### src/rtl/srl_delay_bus_pkg.sv
// Shared types and helpers for the variable-depth parallel delay line.
// Fill-state encodings are fixed so software and waveforms can decode them directly.
package srl_delay_bus_pkg;

    typedef enum logic [1:0] {
        FillEmpty   = 2'd0,
        FillFilling = 2'd1,
        FillFull    = 2'd2
    } fill_state_e;

    // Index width for an n-entry array, never narrower than one bit.
    function automatic int unsigned clog2_w(input int unsigned n);
        int unsigned w;
        w = $clog2(n);
        return (w == 0) ? 1 : w;
    endfunction

endpackage

### src/rtl/srl_fill_ctrl.sv
// Fill tracking for the delay line: saturating shift counter and EMPTY/FILLING/FULL state.
// The state machine and the counter share one clocked process so they can never disagree.
module srl_fill_ctrl
    import srl_delay_bus_pkg::*;
#(
    parameter int unsigned Depth    = 256,
    parameter int unsigned CntWidth = 9
) (
    input  logic                clk_i,
    input  logic                rst_i,
    input  logic                ce_i,
    input  logic                flush_i,
    output logic [CntWidth-1:0] fill_cnt_o,
    output logic                full_o
);

    localparam logic [CntWidth-1:0] DepthCnt = CntWidth'(Depth);
    localparam logic [CntWidth-1:0] LastCnt  = CntWidth'(Depth - 1);

    logic [CntWidth-1:0] cnt_q, cnt_d;
    fill_state_e         state_q;
    logic                full_q;

    always_comb begin
        cnt_d = cnt_q;
        if (cnt_q != DepthCnt) begin
            cnt_d = cnt_q + 1'b1;
        end
    end

    // flush outranks ce, so a simultaneous shift is dropped entirely.
    always_ff @(posedge clk_i or posedge rst_i) begin
        if (rst_i) begin
            cnt_q   <= '0;
            state_q <= FillEmpty;
            full_q  <= 1'b0;
        end else if (flush_i) begin
            cnt_q   <= '0;
            state_q <= FillEmpty;
            full_q  <= 1'b0;
        end else if (ce_i) begin
            cnt_q <= cnt_d;
            unique case (state_q)
                FillEmpty, FillFilling: begin
                    if (cnt_q == LastCnt) begin
                        state_q <= FillFull;
                        full_q  <= 1'b1;
                    end else begin
                        state_q <= FillFilling;
                        full_q  <= 1'b0;
                    end
                end
                FillFull: begin
                    state_q <= FillFull;
                    full_q  <= 1'b1;
                end
                default: begin
                    state_q <= FillEmpty;
                    full_q  <= 1'b0;
                end
            endcase
        end
    end

    assign fill_cnt_o = cnt_q;
    assign full_o     = full_q;

endmodule

### src/rtl/srl_delay_bus.sv
// WIDTH-bit variable-depth delay line with clock enable, synchronous flush and a qualified tap.
// q_valid only asserts when the selected tap holds data written since the last reset or flush.
module srl_delay_bus
    import srl_delay_bus_pkg::*;
#(
    parameter int unsigned WIDTH     = 8,
    parameter int unsigned ADR_WIDTH = 8,
    parameter int unsigned SRL_DEPTH = 256
) (
    input  logic                 clock,
    input  logic                 reset,
    input  logic                 ce,
    input  logic                 flush,
    input  logic [ADR_WIDTH-1:0] adr,
    input  logic [WIDTH-1:0]     d,
    output logic [WIDTH-1:0]     q,
    output logic                 q_valid,
    output logic                 adr_err,
    output logic                 full,
    output logic [ADR_WIDTH:0]   fill_cnt
);

    localparam int unsigned CntW = ADR_WIDTH + 1;
    localparam int unsigned IdxW = clog2_w(SRL_DEPTH);
    localparam logic [CntW-1:0] DepthCnt = CntW'(SRL_DEPTH);

    logic            adr_ok;
    logic [IdxW-1:0] tap_idx;

    assign adr_ok  = ({1'b0, adr} < DepthCnt);
    assign tap_idx = adr[IdxW-1:0];
    assign adr_err = ~adr_ok;

    srl_fill_ctrl #(
        .Depth    (SRL_DEPTH),
        .CntWidth (CntW)
    ) u_fill_ctrl (
        .clk_i      (clock),
        .rst_i      (reset),
        .ce_i       (ce),
        .flush_i    (flush),
        .fill_cnt_o (fill_cnt),
        .full_o     (full)
    );

    // One shift register per data bit; stage 0 is the youngest sample.
    for (genvar b = 0; b < WIDTH; b++) begin : g_bit
        logic [SRL_DEPTH-1:0] sr_q, sr_d;

        always_comb begin
            sr_d = sr_q;
            if (flush) begin
                sr_d = '0;
            end else if (ce) begin
                sr_d = {sr_q[SRL_DEPTH-2:0], d[b]};
            end
        end

        always_ff @(posedge clock or posedge reset) begin
            if (reset) begin
                sr_q <= '0;
            end else begin
                sr_q <= sr_d;
            end
        end

        assign q[b] = adr_ok & sr_q[tap_idx];
    end

    // Combinational so a tap change is re-qualified in the same cycle.
    assign q_valid = adr_ok & (fill_cnt > {1'b0, adr});

endmodule

### config.mk
export PLATFORM = asap7
export DESIGN_NAME = srl_delay_bus
export DESIGN_NICKNAME = d
export VERILOG_FILES = /design/src/rtl/srl_delay_bus_pkg.sv /design/src/rtl/srl_fill_ctrl.sv /design/src/rtl/srl_delay_bus.sv
export SDC_FILE = /design/constraint.sdc
export NUM_CORES = 2
export LEC_CHECK = 0
export BUFFER_PORTS_ARGS = -buffer_cell BUFx4_ASAP7_75t_R
export CAP_MARGIN = 20
export CELL_PAD_IN_SITES_DETAIL_PLACEMENT = 1
export CELL_PAD_IN_SITES_GLOBAL_PLACEMENT = 2
export CORE_ASPECT_RATIO = 0.75
export CORE_MARGIN = 0.5
export CORE_UTILIZATION = 45
export CORNER = BC
export CTS_BUF_LIST = BUFx16f_ASAP7_75t_R
export DETAILED_ROUTE_END_ITERATION = 10
export GPL_TIMING_DRIVEN = 0
export PLACE_DENSITY_LB_ADDON = 0.1
export SLEW_MARGIN = 10
export SYNTH_ARGS = -nofsm -noshare
export SYNTH_HDL_FRONTEND = slang
export SYNTH_HIERARCHICAL = 1
export SYNTH_MINIMUM_KEEP_SIZE = 0
export SYNTH_SLANG_ARGS = --single-unit
### constraint.sdc
# times in ps, capacitances in fF
create_clock -name clock -period 4740 [get_ports clock]
set_input_delay 474 -clock clock [delete_from_list [all_inputs] [get_ports clock]]
set_output_delay 474 -clock clock [all_outputs]
set_load 10 [all_outputs]
==> flow_summary.ini <==
[route]
drc = 0
viasPerCell = 10.0
final_antenna_net_count = 0
firstDrtPassIters = 7
wl_mm = 77.1
routedWlPerCell_um = 5.40
dr.first_iter.drc_count = 6083
vias = 143000

[pwr]
p_clk_share_pct = 35.8
p_sw_uw = 499
pwr-share-comb_pct = 25.0
p_int_uw = 826
swShare_pct = 37.6
leakage_uw = 0.873
pwr-share-seq_pct = 39.2
ir_drop_mv = 0.501
power.density_mw_per_mm2 = 738
p_total_uw = 1330

[synth]
yosysUniqueCellTypes = 42
synth_area_leader_cell = DFFASRHQNx1
ys_warn_count = 33
synth_xor_area_share_pct = 0.0519
synthTopCellsByArea = DFFASRHQNx1 (48%), OA211x2 (20%), NAND2x1 (15%)
synth_compound_area_share_pct = 25.6
synth_top_area_share_pct = 47.9
synth_seq_cells = 2059
synth_flop_cell = DFFASRHQNx1
yosysSeqAreaShare_pct = 47.9
netlist_area_mm2 = 0.00163
ys_async_sr_fraction_pct = 100
synthAdderAreaFrac_pct = 0.0161
postSynthAreaPerCell_um2 = 0.143
synthSimpleGateAreaFrac_pct = 17.9
netlist_instances = 11400
synth_comb_area_leader = compound AO/OA/AOI/OAI gates

[clock_network]
cts_sinks = 2059
clockRootBuffer = BUFx16f
tritoncts = done
clk_pin_slew_ps = 16
holdBufCountCts = 0
cts_max_path_buffers = 3
cts_resized = 0
cts_setup_buffers = 0
h-tree-depth = 3
numCtsBuffers = 106
clock_latency_ps = 96

[timing]
period_needed_ps = 1350
final.setup.worst_slack_ps = 3390
max_slew.worst_pin.slew_ps = 196
finalCritPeriodShare_pct = 28.5
grt_setup_unrepaired = false
hold_violations = 0
setup_viol = 0
finClkSkew_ps = 16.3
fmaxAchievable_mhz = 741
slew_violations = 0
slew_headroom_pct = 38.8

[cells_and_area]
stdcell_count = 14300
nets = 13600
fin_area_mm2 = 0.00180
final_cell_mix = OA211x2 (2,860), NAND2x1 (2,832), DFFASRHQNx1 (2,059), TIEHIx1 (2,059), INVx1 (1,286)
final_common_cell = OA211x2
drive_above_1_share_pct = 33.4
diodes = 0
area_growth_pct = 10.2

[placement]
portBuffers = 35
placed_cells = 14100
dp_hpwl_mm = 52.9
gp_congestion = 0.683
place_ws_ps = 3407
dpl_cell_area_mm2 = 0.00175

[outcome]
status = finished clean

[flow_run]
maxCapViolations = 0

[global_routing]
gr-usage-all-layers_pct = 23.7
grt_overflow = 0
grt_pass1_wl_mm = 98.1
grt_max_degree = 55
grt_pass1_vias = 113000

[floorplan]
die_w_um = 70.5
io_pins = 40
rows = 192
start_util_pct = 45.3
core_mm2 = 0.00360
dieArea_mm2 = 0.00374
dieHeight_um = 53.1

[critical_path]
cp.required_ps = 4266
path_class = in -> out
path_max_fanout = 10
cp-end-kind = primary output
crit_path_start_kind = primary input
arrival_ps = 876

[worst_hold_path]
min_path_type = reg -> reg
## cell usage after synthesis, types with 2 or more instances
cell type       n
OA211x2      2860
NAND2x1      2832
DFFASRHQNx1  2059
INVx1        1277
BUFx2         990
AO21x1        308
NOR2x1        241
OA21x2        235
OR4x1         129
AO221x1        92
BUFx3          81
AND3x1         42
OA33x2         31
OA221x2        28
AND2x2         22
OR2x2          16
AO32x1         14
BUFx4f         13
OAI21x1        12
OR3x1          12
AOI211x1       10
AOI21x1         8
AND4x1          7
BUFx6f          7
OA31x2          4
OR5x1           4
XNOR2x1         3
AO222x2         2
AO22x1          2
AOI221x1        2
MAJx2           2
OA22x2          2
TIEHIx1         2
XNOR2x2         2
## final cells by class
class | instances | area, um^2
tap | 578 | 16.9
tie | 2060 | 90.1
multi-input combinational | 6927 | 710
inverter | 1278 | 55.9
clock buffer | 109 | 35.0
fill | 23500 | 1800
sequential | 2059 | 781
timing repair buffer | 81 | 18.3
buffer | 1092 | 82.1
clock inverter | 89 | 6.33
## critical path, cell delays in order
cell and delay [ps]:
BUFx4 17, INVx1 26, BUFx2 40, BUFx2 40
BUFx2 55, OA211x2 52, OAI21x1 11, AOI221x1 21
OR4x1 41, OA221x2 31, BUFx4 26
## state kept, by name, indices dropped and copies added (netlist names)
name	count
u_fill_ctrl/fill_cnt_o	9
g_bit.sr_q	2048
u_fill_ctrl/state_q	1
u_fill_ctrl/full_o	1
## power groups by stage
stage	clock, uW	combinational (uW)	sequential [uW]
final	475	331	520
after global placement	0	307	585
after global routing	487	332	521
after CTS	470	317	520
after detailed placement	0	315	530
after floorplan	0	232	565
## metrics by stage
step	util (%)	setup TNS [ps]	hold slack [ps]
floorplan	-	0	48.9
global placement	48.3	-1852130	51.2
detailed placement	48.8	0	51.4
CTS	49.9	0	42.6
global route	49.9	0	48.7
finish	49.9	0	46.6
## cell families (layout without fill, tap and decap cells)
group	count (synthesis)	in the layout
AO/OA/AOI/OAI	3612	3612
flip-flops	2059	2059
AND/OR/NAND/NOR	3308	3308
adder cells (fa/ha/maj)	2	2
XOR/XNOR	5	5
buffers and inverters	2370	2649
other	3	2060
## final timing paths
check / from / end / slack, ps / cells past startpoint
setup / recovery: adr[1] / q[7] / 3390 / 11
min in group asynchronous: reset / g_bit[2].sr_q[76] / 398 / 2
max in group asynchronous: reset / g_bit[7].sr_q[134] / 3854 / 12
hold / removal: g_bit[3].sr_q[172] / g_bit[3].sr_q[173] / 47 / 2
setup reg to reg: u_fill_ctrl/fill_cnt_o[0] / u_fill_ctrl/full_o / 4564 / 4
hold reg to reg: g_bit[3].sr_q[172] / g_bit[3].sr_q[173] / 47 / 2
## per-layer routing
| layer | GRT usage [%] | routed length (um) | share of wire (%) | up-vias |
|---|---|---|---|---|
| M7 | 0 | 5 | 0.0065 | - |
| M6 | 0.0892 | 208 | 0.27 | 4 |
| M5 | 5.91 | 3170 | 4.1 | 176 |
| M4 | 19.6 | 17800 | 23 | 1590 |
| M3 | 41.7 | 32700 | 42 | 17800 |
| M2 | 51.1 | 23200 | 30 | 82000 |
| M1 | - | - | - | 41400 |
(Power assumes the default switching activity.)
